==> src/rtl/axi_stream_packet_sink_if.sv <==
// AXI4-Stream link bundle: clock, reset and one beat channel.
// The sink binds to the slave modport; a packet source to the master.
interface axi_stream_if;
  typedef logic [31:0] data_t;

  logic  aclk;
  logic  areset_n;
  logic  tvalid;
  logic  tready;
  data_t tdata;
  logic  tlast;

  modport slave (
    input  aclk,
    input  areset_n,
    input  tvalid,
    input  tdata,
    input  tlast,
    output tready
  );

  modport master (
    input  aclk,
    input  areset_n,
    input  tready,
    output tvalid,
    output tdata,
    output tlast
  );
endinterface

==> src/rtl/axi_stream_packet_sink.sv <==
// AXI4-Stream packet sink: FWFT FIFO plus length and pattern checker.
// Saturating counters report good packets, length and data errors.
module axi_stream_packet_sink #(
  parameter int          DEPTH      = 16,
  parameter int          PKT_LEN    = 9,
  parameter logic [31:0] DATA_BASE  = 32'hdeadbeef,
  parameter bit          CHECK_DATA = 1'b1
) (
  axi_stream_if.slave               s_axi_stream,
  input  logic                      rd_en,
  output logic                      rd_valid,
  output logic [31:0]               rd_data,
  output logic                      rd_last,
  output logic [$clog2(DEPTH):0]    fifo_level,
  output logic [15:0]               pkt_count,
  output logic [15:0]               len_err_count,
  output logic [15:0]               data_err_count,
  output logic                      busy
);

  localparam int AW = $clog2(DEPTH);
  localparam int LW = AW + 1;
  localparam int IW = (PKT_LEN > 1) ? $clog2(PKT_LEN) : 1;
  localparam logic [LW-1:0] FULL_LVL = LW'(DEPTH);
  localparam logic [IW-1:0] LAST_IDX = IW'(PKT_LEN - 1);

  localparam logic [1:0] IDLE    = 2'd0;
  localparam logic [1:0] RECV    = 2'd1;
  localparam logic [1:0] DISCARD = 2'd2;

  logic          clk;
  logic          rst_n;
  logic [1:0]    state;
  logic [IW-1:0] beat_idx;
  logic [32:0]   mem [DEPTH];
  logic [AW-1:0] wr_ptr;
  logic [AW-1:0] rd_ptr;
  logic          full;
  logic          accept;
  logic          push;
  logic          pop;
  logic          at_last;
  logic          data_bad;

  assign clk   = s_axi_stream.aclk;
  assign rst_n = s_axi_stream.areset_n;

  assign full     = (fifo_level == FULL_LVL);
  assign rd_valid = (fifo_level != '0);
  assign rd_data  = rd_valid ? mem[rd_ptr][31:0] : 32'd0;
  assign rd_last  = rd_valid & mem[rd_ptr][32];
  assign busy     = (state != IDLE);

  // Held low in reset; the tail of an overrun packet is always drained.
  assign s_axi_stream.tready =
    rst_n & ((state == DISCARD) | ~full);

  assign accept = s_axi_stream.tvalid & s_axi_stream.tready;
  assign push   = accept & (state != DISCARD);
  assign pop    = rd_en & rd_valid;

  assign at_last  = (beat_idx == LAST_IDX);
  assign data_bad = CHECK_DATA &&
    (s_axi_stream.tdata != DATA_BASE + 32'(beat_idx));

  function automatic logic [15:0] sat_inc(
    input logic [15:0] v
  );
    return (v == 16'hFFFF) ? v : v + 16'd1;
  endfunction

  always_ff @(posedge clk) begin
    if (push)
      mem[wr_ptr] <= {s_axi_stream.tlast, s_axi_stream.tdata};
  end

  always_ff @(posedge clk or negedge rst_n) begin
    if (!rst_n) begin
      wr_ptr     <= '0;
      rd_ptr     <= '0;
      fifo_level <= '0;
    end else begin
      if (push)
        wr_ptr <= wr_ptr + 1'b1;
      if (pop)
        rd_ptr <= rd_ptr + 1'b1;
      if (push && !pop)
        fifo_level <= fifo_level + 1'b1;
      else if (pop && !push)
        fifo_level <= fifo_level - 1'b1;
    end
  end

  always_ff @(posedge clk or negedge rst_n) begin
    if (!rst_n) begin
      state          <= IDLE;
      beat_idx       <= '0;
      pkt_count      <= '0;
      len_err_count  <= '0;
      data_err_count <= '0;
    end else if (accept) begin
      if (state == DISCARD) begin
        if (s_axi_stream.tlast) begin
          beat_idx <= '0;
          state    <= IDLE;
        end
      end else begin
        if (data_bad)
          data_err_count <= sat_inc(data_err_count);
        unique case (1'b1)
          s_axi_stream.tlast && at_last: begin
            pkt_count <= sat_inc(pkt_count);
            beat_idx  <= '0;
            state     <= IDLE;
          end
          s_axi_stream.tlast && !at_last: begin
            len_err_count <= sat_inc(len_err_count);
            beat_idx      <= '0;
            state         <= IDLE;
          end
          !s_axi_stream.tlast && !at_last: begin
            beat_idx <= beat_idx + 1'b1;
            state    <= RECV;
          end
          default: begin
            len_err_count <= sat_inc(len_err_count);
            state         <= DISCARD;
          end
        endcase
      end
    end
  end

endmodule

==> src/flat_wrapper.sv <==
// flat-port wrapper written by rule: the top's interface ports become plain ports
module axi_stream_packet_sink_flat 
#(
  parameter int          DEPTH      = 16,
  parameter int          PKT_LEN    = 9,
  parameter logic [31:0] DATA_BASE  = 32'hdeadbeef,
  parameter bit          CHECK_DATA = 1'b1
)
  (rd_en, rd_valid, rd_data, rd_last, fifo_level, pkt_count, len_err_count, data_err_count, busy, s_axi_stream_aclk, s_axi_stream_areset_n, s_axi_stream_tvalid, s_axi_stream_tdata, s_axi_stream_tlast, s_axi_stream_tready);
  axi_stream_if s_axi_stream_i ();
  input  logic rd_en;
  output logic rd_valid;
  output logic [31:0] rd_data;
  output logic rd_last;
  output logic [$clog2(DEPTH):0] fifo_level;
  output logic [15:0] pkt_count;
  output logic [15:0] len_err_count;
  output logic [15:0] data_err_count;
  output logic busy;
  input wire logic [$bits(s_axi_stream_i.aclk)-1:0] s_axi_stream_aclk;
  input wire logic [$bits(s_axi_stream_i.areset_n)-1:0] s_axi_stream_areset_n;
  input wire logic [$bits(s_axi_stream_i.tvalid)-1:0] s_axi_stream_tvalid;
  input wire logic [$bits(s_axi_stream_i.tdata)-1:0] s_axi_stream_tdata;
  input wire logic [$bits(s_axi_stream_i.tlast)-1:0] s_axi_stream_tlast;
  output wire logic [$bits(s_axi_stream_i.tready)-1:0] s_axi_stream_tready;
  assign s_axi_stream_i.aclk = s_axi_stream_aclk;
  assign s_axi_stream_i.areset_n = s_axi_stream_areset_n;
  assign s_axi_stream_i.tvalid = s_axi_stream_tvalid;
  assign s_axi_stream_i.tdata = s_axi_stream_tdata;
  assign s_axi_stream_i.tlast = s_axi_stream_tlast;
  assign s_axi_stream_tready = s_axi_stream_i.tready;
  axi_stream_packet_sink #(.DEPTH(DEPTH), .PKT_LEN(PKT_LEN), .DATA_BASE(DATA_BASE), .CHECK_DATA(CHECK_DATA)) u_core (.s_axi_stream(s_axi_stream_i), .rd_en(rd_en), .rd_valid(rd_valid), .rd_data(rd_data), .rd_last(rd_last), .fifo_level(fifo_level), .pkt_count(pkt_count), .len_err_count(len_err_count), .data_err_count(data_err_count), .busy(busy));
endmodule
==> config.mk <==
export PLATFORM = ihp-sg13g2
export DESIGN_NAME = axi_stream_packet_sink_flat
export DESIGN_NICKNAME = d
export VERILOG_FILES = /design/src/rtl/axi_stream_packet_sink_if.sv /design/src/rtl/axi_stream_packet_sink.sv /design/src/flat_wrapper.sv
export SDC_FILE = /design/constraint.sdc
export NUM_CORES = 1
export LEC_CHECK = 0
export ABC_CLOCK_PERIOD_IN_PS = 1740
export BUFFER_PORTS_ARGS = -buffer_cell sg13g2_buf_2
export CORE_MARGIN = 30
export CORE_UTILIZATION = 45
export CTS_CLUSTER_SIZE = 6
export DETAILED_ROUTE_END_ITERATION = 10
export GPL_TIMING_DRIVEN = 0
export PLACE_DENSITY = 0.74
export REMOVE_ABC_BUFFERS = 1
export SLEW_MARGIN = 20
export SYNTH_ARGS = -nofsm -noshare
export SYNTH_HDL_FRONTEND = slang
export SYNTH_SLANG_ARGS = --single-unit
==> constraint.sdc <==
create_clock -name s_axi_stream_aclk -period 1.74 [get_ports s_axi_stream_aclk]
set_input_delay 0.174 -clock s_axi_stream_aclk [delete_from_list [all_inputs] [get_ports s_axi_stream_aclk]]
set_output_delay 0.174 -clock s_axi_stream_aclk [all_outputs]
set_load 0.05 [all_outputs]
== Yosys cells after proc, flatten, opt, wreduce, memory -nomap -nowiden ==
Memory sizes are Yosys's and may differ from the RTL's.
Index checks and enable logic that the tools add are counted.

* Register bits: 67
* Latch bits: 0
* RAM bits: 528
* Bits in read-only memories: 0
* Memories kept: 1

{| class="wikitable"
|+ Memories
! name !! depth !! width !! rd ports !! clocked after Yosys merged registers in !! write ports !! RTL line !! source
|-
| u_core.mem || 16 || 33 || 1 || 0 || 1 || axi_stream_packet_sink.sv:35 || <nowiki>logic [32:0] mem [DEPTH];</nowiki>
|}

* Add/sub/neg operators: 9
* Multiply operators: 0
* Div/mod/pow operators: 0
* Magnitude comparators: 0
* Eq/ne operators: 9
* Shifts and indexed selects: 0
* Mux-type cells: 11
* Bitwise gates (word level): 12
* Reductions and logical operators: 20

{| class="wikitable"
|+ Operators with widths
! kind !! count
|-
| $add A16 B1 Y16 const B || 3
|-
| $eq A16 B16 Y1 const B || 3
|-
| $add A31 B5 Y32 const A || 1
|-
| $mux W32 || 1
|-
| $ne A32 B32 Y1 || 1
|-
| $add A4 B1 Y4 const B || 3
|-
| $reduce_and A4 Y1 || 3
|-
| $mux W5 || 2
|-
| $mux W4 || 2
|-
| $pmux W4 S2 || 1
|-
| $not A1 Y1 || 6
|-
| $add A5 B1 Y5 const B || 1
|-
| $and A1 B1 Y1 || 5
|-
| $eq A5 B5 Y1 const B || 1
|-
| $logic_and A1 B1 Y1 || 5
|-
| $reduce_bool A5 Y1 || 1
|-
| $sub A5 B1 Y5 const B || 1
|-
| $eq A4 B4 Y1 const B || 1
|-
| $logic_not A1 Y1 || 4
|-
| $mux W2 || 2
|-
| $ne A2 B2 Y1 const B || 2
|-
| $pmux W2 S2 || 1
|-
| $reduce_bool A2 Y1 || 2
|-
| $reduce_or A2 Y1 || 2
|-
| 6 further kinds || 7
|}

== Longest topological paths before layout ==
Gate-level depths: netlist of the first run.

* Depth after elaboration: 10
* Gate-level depth with buffers: 10
* Depth with buffers taken out: 6

== Worst setup path after synthesis of the first run ==
OpenSTA, ideal clock, no wires.

* Kind: register -> register
* Start: register u_core.fifo_level[0]
* End: memory u_core.mem[15][14]
* Arrival time: 1.512 ns
* Required time: 1.617 ns
* Setup slack: 0.105 ns
* Stages on the path, launching flop included: 11
* Period minus slack after synthesis: 1.635 ns
* Cells stage by stage: dfrbpq_1 buf_16 nor4_2 a221oi_1 buf_8 nand2_2 nor2_2 nand3_1 buf_8 buf_16 mux2_2

* Cells in the longest elaborated chain, start to end: 8

{| class="wikitable"
|+ RTL lines
! element !! RTL line !! source
|-
| from (decl) || axi_stream_packet_sink.sv:14 || <nowiki>output logic [$clog2(DEPTH):0] fifo_level,</nowiki>
|-
| from (signal assigned) || axi_stream_packet_sink.sv:88 || <nowiki>fifo_level <= fifo_level + 1'b1;</nowiki>
|-
| from (signal assigned) || axi_stream_packet_sink.sv:90 || <nowiki>fifo_level <= fifo_level - 1'b1;</nowiki>
|-
| $eq A5 B5 Y1 || axi_stream_packet_sink.sv:48 || <nowiki>assign full = (fifo_level == FULL_LVL);</nowiki>
|-
| $not A1 Y1 || axi_stream_packet_sink.sv:56 || <nowiki>rst_n & ((state == DISCARD) | ~full);</nowiki>
|-
| $or A1 B1 Y1 || axi_stream_packet_sink.sv:56 ||
|-
| $and A1 B1 Y1 || axi_stream_packet_sink.sv:56 ||
|-
| $and A1 B1 Y1 || axi_stream_packet_sink.sv:58 || <nowiki>assign accept = s_axi_stream.tvalid & s_axi_stream.tready;</nowiki>
|-
| $and A1 B1 Y1 || axi_stream_packet_sink.sv:59 || <nowiki>assign push = accept & (state != DISCARD);</nowiki>
|-
| $mux W1 || axi_stream_packet_sink.sv:73 || <nowiki>if (push)</nowiki>
|-
| $mux W1 (not written as such) || axi_stream_packet_sink.sv:74 || <nowiki>mem[wr_ptr] <= {s_axi_stream.tlast, s_axi_stream.tdata};</nowiki>
|-
| to (decl) || axi_stream_packet_sink.sv:35 ||
|}

No other way between the ends.

== Worst setup path in the final report of the first run ==
* Start: input port s_axi_stream_areset_n
* End: memory u_core.mem[7][21]

* Cells in the longest elaborated chain, start to end: 5

{| class="wikitable"
|+ RTL lines
! element !! RTL line !! source
|-
| from (decl) || flat_wrapper.sv:21 || <nowiki>input wire logic [$bits(s_axi_stream_i.areset_n)-1:0] s_axi_stream_areset_n;</nowiki>
|-
| $and A1 B1 Y1 || axi_stream_packet_sink.sv:56 ||
|-
| $and A1 B1 Y1 || axi_stream_packet_sink.sv:58 ||
|-
| $and A1 B1 Y1 || axi_stream_packet_sink.sv:59 ||
|-
| $mux W1 || axi_stream_packet_sink.sv:73 ||
|-
| $mux W1 (not written as such) || axi_stream_packet_sink.sv:74 ||
|}

No other way between the ends.

==> results.ini, run 1 <==
[cells_and_area]
final_cell_mix = dfrbpq_1 (587), tiehi (528), mux2_1 (503)
commonest_non_fill_non_tap_cell_in_the_layout = dfrbpq_1
num-nets-final = 2710
final_area_um2 = 64100
layout-drive-gt1-share = 0.182
n_antenna_cell = 0
fillCellCount = 5045
layout-area-overhead-vs-synth_pct = 26.3
layout.cells.non_filler = 2685

[routing]
drt_wl_total_um = 109000
drtAntennaViolNets = 0
dr.pass1.iters = 5
metal3_length_um = 48700
drc = 0
wire_per_inst_um = 40.5
vias = 17100
initialDrtViolationCount = 825
avgViaCountPerCell = 6.35
metal2_wirelength_um = 57200
detailroute.wirelength.metal4_um = 2500

[synth]
avgSynthCellArea_um2 = 28.3
ys_seq_area_frac = 0.574
postSynthRegisterBits = 595
synth.yosys.warnings = 1
syn_inst = 1796
synthDistinctLibCells = 38
syn-cell-area_um2 = 50800

[setup_path]
crit_path_start_kind = input pin
path_max_fanout = 8
arrival_ns = 2.06
regToRegSetupSlack_ns = -0.07
worst_path_largest_cell_delay_ns = 0.16
worst_path_max_delay_cell = a221oi_1
cp_cell_sequence = buf_2, buf_8, buf_2, buf_8, nand2_1, a221oi_1, buf_4, nand2_2, nor2_2, buf_2, nand2_2, buf_8, buf_4, buf_4, mux2_1
cp.buffers_inverters = 9
cp.required_ns = 1.98
worst_setup_path_end_kind = flop
worstSetupPathType = in2reg
crit_family = buffers and inverters

[pwr]
vdd.ir_drop.worst_uv = 21200
p_total_w = 0.0611
power.static_leakage_nw = 3590
power.density_nw_per_um2 = 952

[timing]
slew_headroom = 0.828
rsz0062_at_grt = true
setup_failing_eps_final = 55
drv_fanout = 1
final_max_slew_viol_count = 0
layout_worst_path_cycle_share = 1.05
worstMarginPinSlew_ns = 0.431
fin_tns_setup_ns = -1.79
min_period_ns = 1.82
fmaxAchievable_mhz = 550
hold_viol_final = 0
clock_skew_ns = 0.0301
final_critical_path_setup_slack_ns = -0.0793
final.hold.worst_slack_ns = 0.0632

[die]
well_taps = 0
initial_utilization = 0.455
num_rows = 88
core_um2 = 112000
die_width_um = 396
die_outline_area_um2 = 157000
io_pins = 126
die_boundary_height_um = 396

[global_routing]
grt_overflow = 0
global_route_wire_length_before_repair_um = 154000
gr-usage-all-layers = 0.0884
grt_max_degree = 17
antenna_violations_before_repair = 1
grt_pass1_vias = 18200

[status]
failed_checks = max-fanout violations, negative setup slack
run_status = finished with violations

[min_path]
worst_hold_path_type = in2reg

[clock_tree]
clk_pin_slew_ns = 0.02
cts-buffers-inserted = 117
htree_levels = 4
cts.path.max_buffers = 3
cts_tree = done
clk-insertion-delay-late_ns = 0.36
tritoncts_num_sinks = 595
clock_tree.root_cell = buf_16

[place]
detailed_place_hpwl_um = 75500
placement.io_buffers = 125
postPlaceCellArea_um2 = 54900
gp_congestion = 0.520
place_inst = 2475

[run]
cap_viol_max_count = 0

[sequential cells by signal, summed over array words and instances, names as in the netlist]
register	count
u_core.mem	528
u_core.data_err_count	16
u_core.len_err_count	16
u_core.pkt_count	16
u_core.fifo_level	5
u_core.beat_idx	4
u_core.rd_ptr	4
u_core.wr_ptr	4
u_core.state	2
[per-stage QoR]
stage / setup slack (ns) / util
after floorplan: -3.43 / -
after global placement: -5.33 / 0.477
after detailed placement: -1.75 / 0.492
after CTS: -0.0871 / 0.566
after global routing: -0.0868 / 0.574
final: -0.0793 / 0.574
[cell usage after synthesis (all sizes together)]
library cell	instances	area [µm²]
mux2	533	9730
a221oi	2	29.0
nand2b	9	81.6
dfrbpq	595	29100
nor2	17	131
mux4	165	6290
tiehi	1	7.26
and2	47	426
nor4	6	87.1
and3	8	102
xnor2	45	653
inv	12	65.3
buf	207	2530
a22oi	2	21.7
nor2b	4	36.3
a21o	5	63.5
o21ai	8	72.6
or4	1	14.5
nand3b	4	50.8
nand3	27	245
or2	3	27.2
a21oi	9	87.1
nand2	40	294
nand4	17	185
xor2	14	203
nor3	6	76.2
and4	8	116
or3	1	12.7
[kinds of logic after synthesis]
group / after synthesis / synth area share
muxes: 698 / 0.315
DFF: 595 / 0.574
buffers and inverters: 219 / 0.0512
and+or+nand+nor: 198 / 0.0371
xor gates and xnor gates: 59 / 0.0169
AOI/OAI and AO/OA: 26 / 0.00539
other: 1 / 0.000143
[report_power, final]
| group | switching (W) | internal [W] |
|---|---|---|
| logic | 0.00665 | 0.0106 |
| registers | 0.00215 | 0.0263 |
| clock network | 0.00465 | 0.0107 |
| total | 0.0135 | 0.0476 |
[per-layer routing]
layer / GRT usage / share of wire / vias to the layer above
Metal5: 0.00107 / 0.0019 / -
Metal4: 0.00103 / 0.023 / 4
Metal1: - / - / 8443
Metal3: 0.144 / 0.45 / 363
Metal2: 0.214 / 0.53 / 8241
[final cells by class]
class	count	area [µm²]	share of cell area
clock inverters	2	16.3	0.000255
multi-input cells	981	19100	0.298
repair buffers	438	6090	0.0950
tie cells	528	3830	0.0598
inverters	12	65.3	0.00102
flip-flops and latches	595	29200	0.455
clock buffers	129	5850	0.0913
[worst reg2reg max path, stage by stage, from the launching register on]
cell,delay (ns)
dfrbpq_2,0.21
nor4_2,0.06
buf_1,0.08
a221oi_1,0.18
buf_4,0.16
nand2_2,0.08
nor2_2,0.16
buf_2,0.13
nand2_2,0.08
buf_8,0.11
buf_4,0.13
buf_4,0.16
mux2_1,0.17
[what timing repair did]
action	4_1_cts	5_1_grt
pin swaps	10	17
endpoints found under the hold margin	8	12
gates resized for setup	374	87
setup buffers	33	38
hold buffers	6	8
setup endpoints to repair	619	422
[final timing paths]
path / start / to / cells after the start
min reg2reg: u_core.pkt_count[5] / u_core.pkt_count[5] / 1
min in group asynchronous: s_axi_stream_areset_n / u_core.wr_ptr[3] / 1
max reg2reg: u_core.fifo_level[0] / u_core.mem[7][21] / 12
min: s_axi_stream_tdata[24] / u_core.mem[7][24] / 2
max: s_axi_stream_areset_n / u_core.mem[7][21] / 15
max in group asynchronous: s_axi_stream_areset_n / u_core.data_err_count[6] / 4
Note: power is estimated with default switching activity, not from simulation.
==> inputs of run 2 (changes only) <==
--- a/config.mk
+++ b/config.mk
@@ -8,12 +8,13 @@
 export ABC_CLOCK_PERIOD_IN_PS = 1740
 export BUFFER_PORTS_ARGS = -buffer_cell sg13g2_buf_2
 export CORE_MARGIN = 30
-export CORE_UTILIZATION = 45
+export CORE_UTILIZATION = 50
 export CTS_CLUSTER_SIZE = 6
 export DETAILED_ROUTE_END_ITERATION = 10
 export GPL_TIMING_DRIVEN = 0
-export PLACE_DENSITY = 0.74
+export PLACE_DENSITY = 0.8
 export REMOVE_ABC_BUFFERS = 1
+export SETUP_SLACK_MARGIN = 0.2
 export SLEW_MARGIN = 20
 export SYNTH_ARGS = -nofsm -noshare
 export SYNTH_HDL_FRONTEND = slang
==> run 2 against run 1 <==
The flow still finishes with violations (max-fanout violations, negative setup slack). Via count increased by 2.2%. Non-clock buffer count increased by 16. Sequential share of layout area decreased by 0.62 points. Clock skew decreased by 0.019 ns. Critical path depth decreased by 7.
==> results.ini, run 2 (synthesized netlist as in run 1, its figures left out) <==
[setup_path]
crit_family = multiplexers
crit_path_start_kind = flop
arrival_ns = 1.58
cp.buffers_inverters = 5
cp.required_ns = 1.57
path_max_fanout = 8
cp_cell_sequence = buf_8, buf_16, buf_16, buf_16, mux4_1, mux4_1, and2_1, buf_8
worst_path_largest_cell_delay_ns = 0.25
worst_path_max_delay_cell = mux4_1
worst_setup_path_end_kind = primary output
worstSetupPathType = reg2out
worst_path_most_repeated_cell = buf_16

[timing]
min_period_ns = 1.75
final.hold.worst_slack_ns = 0.0490
slew_headroom = 0.860
final_critical_path_setup_slack_ns = -0.00921
fmaxAchievable_mhz = 572
drv_fanout = 1
rsz0062_at_grt = true
setup_failing_eps_final = 2
worstMarginPinSlew_ns = 0.351
clock_skew_ns = 0.0110
layout_worst_path_cycle_share = 1.01
final_max_slew_viol_count = 0
hold_viol_final = 0

[die]
die_boundary_height_um = 379
well_taps = 0
initial_utilization = 0.503
die_width_um = 379
num_rows = 84
io_pins = 126
core_um2 = 101000
die_outline_area_um2 = 143000

[clock_tree]
htree_levels = 4
clk_pin_slew_ns = 0.02
cts.path.max_buffers = 3
cts-buffers-inserted = 117
tritoncts_num_sinks = 595
cts_tree = done
clock_tree.root_cell = buf_16
clk-insertion-delay-late_ns = 0.34

[routing]
drc = 0
wire_per_inst_um = 41.7
avgViaCountPerCell = 6.45
drt_wl_total_um = 113000
metal2_wirelength_um = 59800
dr.pass1.iters = 5
metal3_length_um = 48600
drtAntennaViolNets = 0
detailroute.wirelength.metal4_um = 4200
initialDrtViolationCount = 1102
vias = 17400

[pwr]
power.static_leakage_nw = 2920
internal-power_w = 0.0482
p_sw_frac = 0.224
sequential_share_of_power = 0.458
vdd.ir_drop.worst_uv = 21700
power.density_nw_per_um2 = 956
combinationalPowerShare = 0.293
p_clk_frac = 0.248
power_dissipated_by_switching_net_loads_w = 0.0139

[global_routing]
grt_max_degree = 17
gr-usage-all-layers = 0.0974
grt_overflow = 0
global_route_wire_length_before_repair_um = 158000
antenna_violations_before_repair = 1
grt_pass1_vias = 18500

[min_path]
worst_hold_path_type = in2reg

[place]
detailed_place_hpwl_um = 75100
postPlaceCellArea_um2 = 54900
gp_congestion = 0.517
placement.io_buffers = 125

[status]
run_status = finished with violations
failed_checks = max-fanout violations, negative setup slack

[cells_and_area]
largest_register_by_flop_count = u_core.mem
final_area_um2 = 65000
layout-area-overhead-vs-synth_pct = 28.0
multiInputGateArea_um2 = 19100
largest_reg_flops = 528
layout-drive-gt1-share = 0.194
num-nets-final = 2726
final_cell_mix = dfrbpq_1 (588), tiehi (528), mux2_1 (503)
commonest_non_fill_non_tap_cell_in_the_layout = dfrbpq_1
regArea_um2 = 29200
fillCellCount = 4070
n_antenna_cell = 0

[run]
cap_viol_max_count = 0

run 2: changes by cell type in the layout (fill, tap and decap cells not counted), moves of 2 or more:
cell,delta
buf_4,-6
buf_16,+9
dlygate4sd3_1,-6
nand2_2,+6
buf_8,+32
nand2_1,-6
and2_2,-5
and2_1,+5
buf_1,-15
buf_2,+2
run 2: worst paths after layout:
kind / startpoint / to / slack [ns] / depth (start not counted)
worst max-delay path: u_core.rd_ptr[0] / rd_data[14] / -0.009 / 8
worst min-delay path: s_axi_stream_tdata[18] / u_core.mem[9][18] / 0.05 / 2
worst max register to register: u_core.fifo_level[2] / u_core.mem[11][23] / 0.10 / 11
worst min register to register: u_core.data_err_count[10] / u_core.data_err_count[10] / 0.29 / 1
max in group asynchronous: s_axi_stream_areset_n / u_core.len_err_count[3] / 0.92 / 5
min in group asynchronous: s_axi_stream_areset_n / u_core.wr_ptr[1] / 0.11 / 2
run 2: power groups by stage:
stage | combinational, W | clock (W) | sequential [W]
2_1_floorplan | 0.0103 | 0 | 0.0285
3_3_place_gp | 0.0122 | 0 | 0.0288
3_5_place_dp | 0.0146 | 0 | 0.0284
4_1_cts | 0.0171 | 0.0154 | 0.0283
5_1_grt | 0.0190 | 0.0159 | 0.0288
6_report | 0.0182 | 0.0154 | 0.0285
run 2: timing repair:
item,in CTS,in global routing
endpoints found under the hold margin,9,2
pin swaps,19,35
hold buffers,5,3
gates resized for setup,428,110
setup endpoints to repair,617,586
setup buffers,46,40
run 2: per-layer routing:
metal,part of all wire,track usage,up-vias
Metal1,-,-,8508
Metal5,0.0011,0,-
Metal3,0.43,0.160,460
Metal2,0.53,0.235,8442
Metal4,0.037,0.00173,10
run 2: metrics by stage:
step | total power [W] | cells | setup slack, ns | util | TNS [ns]
2_1_floorplan | 0.0388 | 2116 | -3.43 | - | -391.39
3_3_place_gp | 0.0410 | 2241 | -5.34 | 0.527 | -1493.33
3_5_place_dp | 0.0430 | 2477 | -1.20 | 0.544 | -441.69
4_1_cts | 0.0608 | 2659 | -0.0457 | 0.631 | -0.359
5_1_grt | 0.0638 | 2701 | -0.0940 | 0.643 | -1.84
6_report | 0.0621 | 2701 | -0.00921 | 0.643 | -0.0107
run 2: area by class of cell:
cell class	count	share of cell area
clock buffers	129	0.0900
clock inverters	2	0.000251
inverters	12	0.00103
multi-input cells	981	0.294
flip-flops and latches	595	0.449
tie cells	528	0.0590
repair buffers	454	0.107
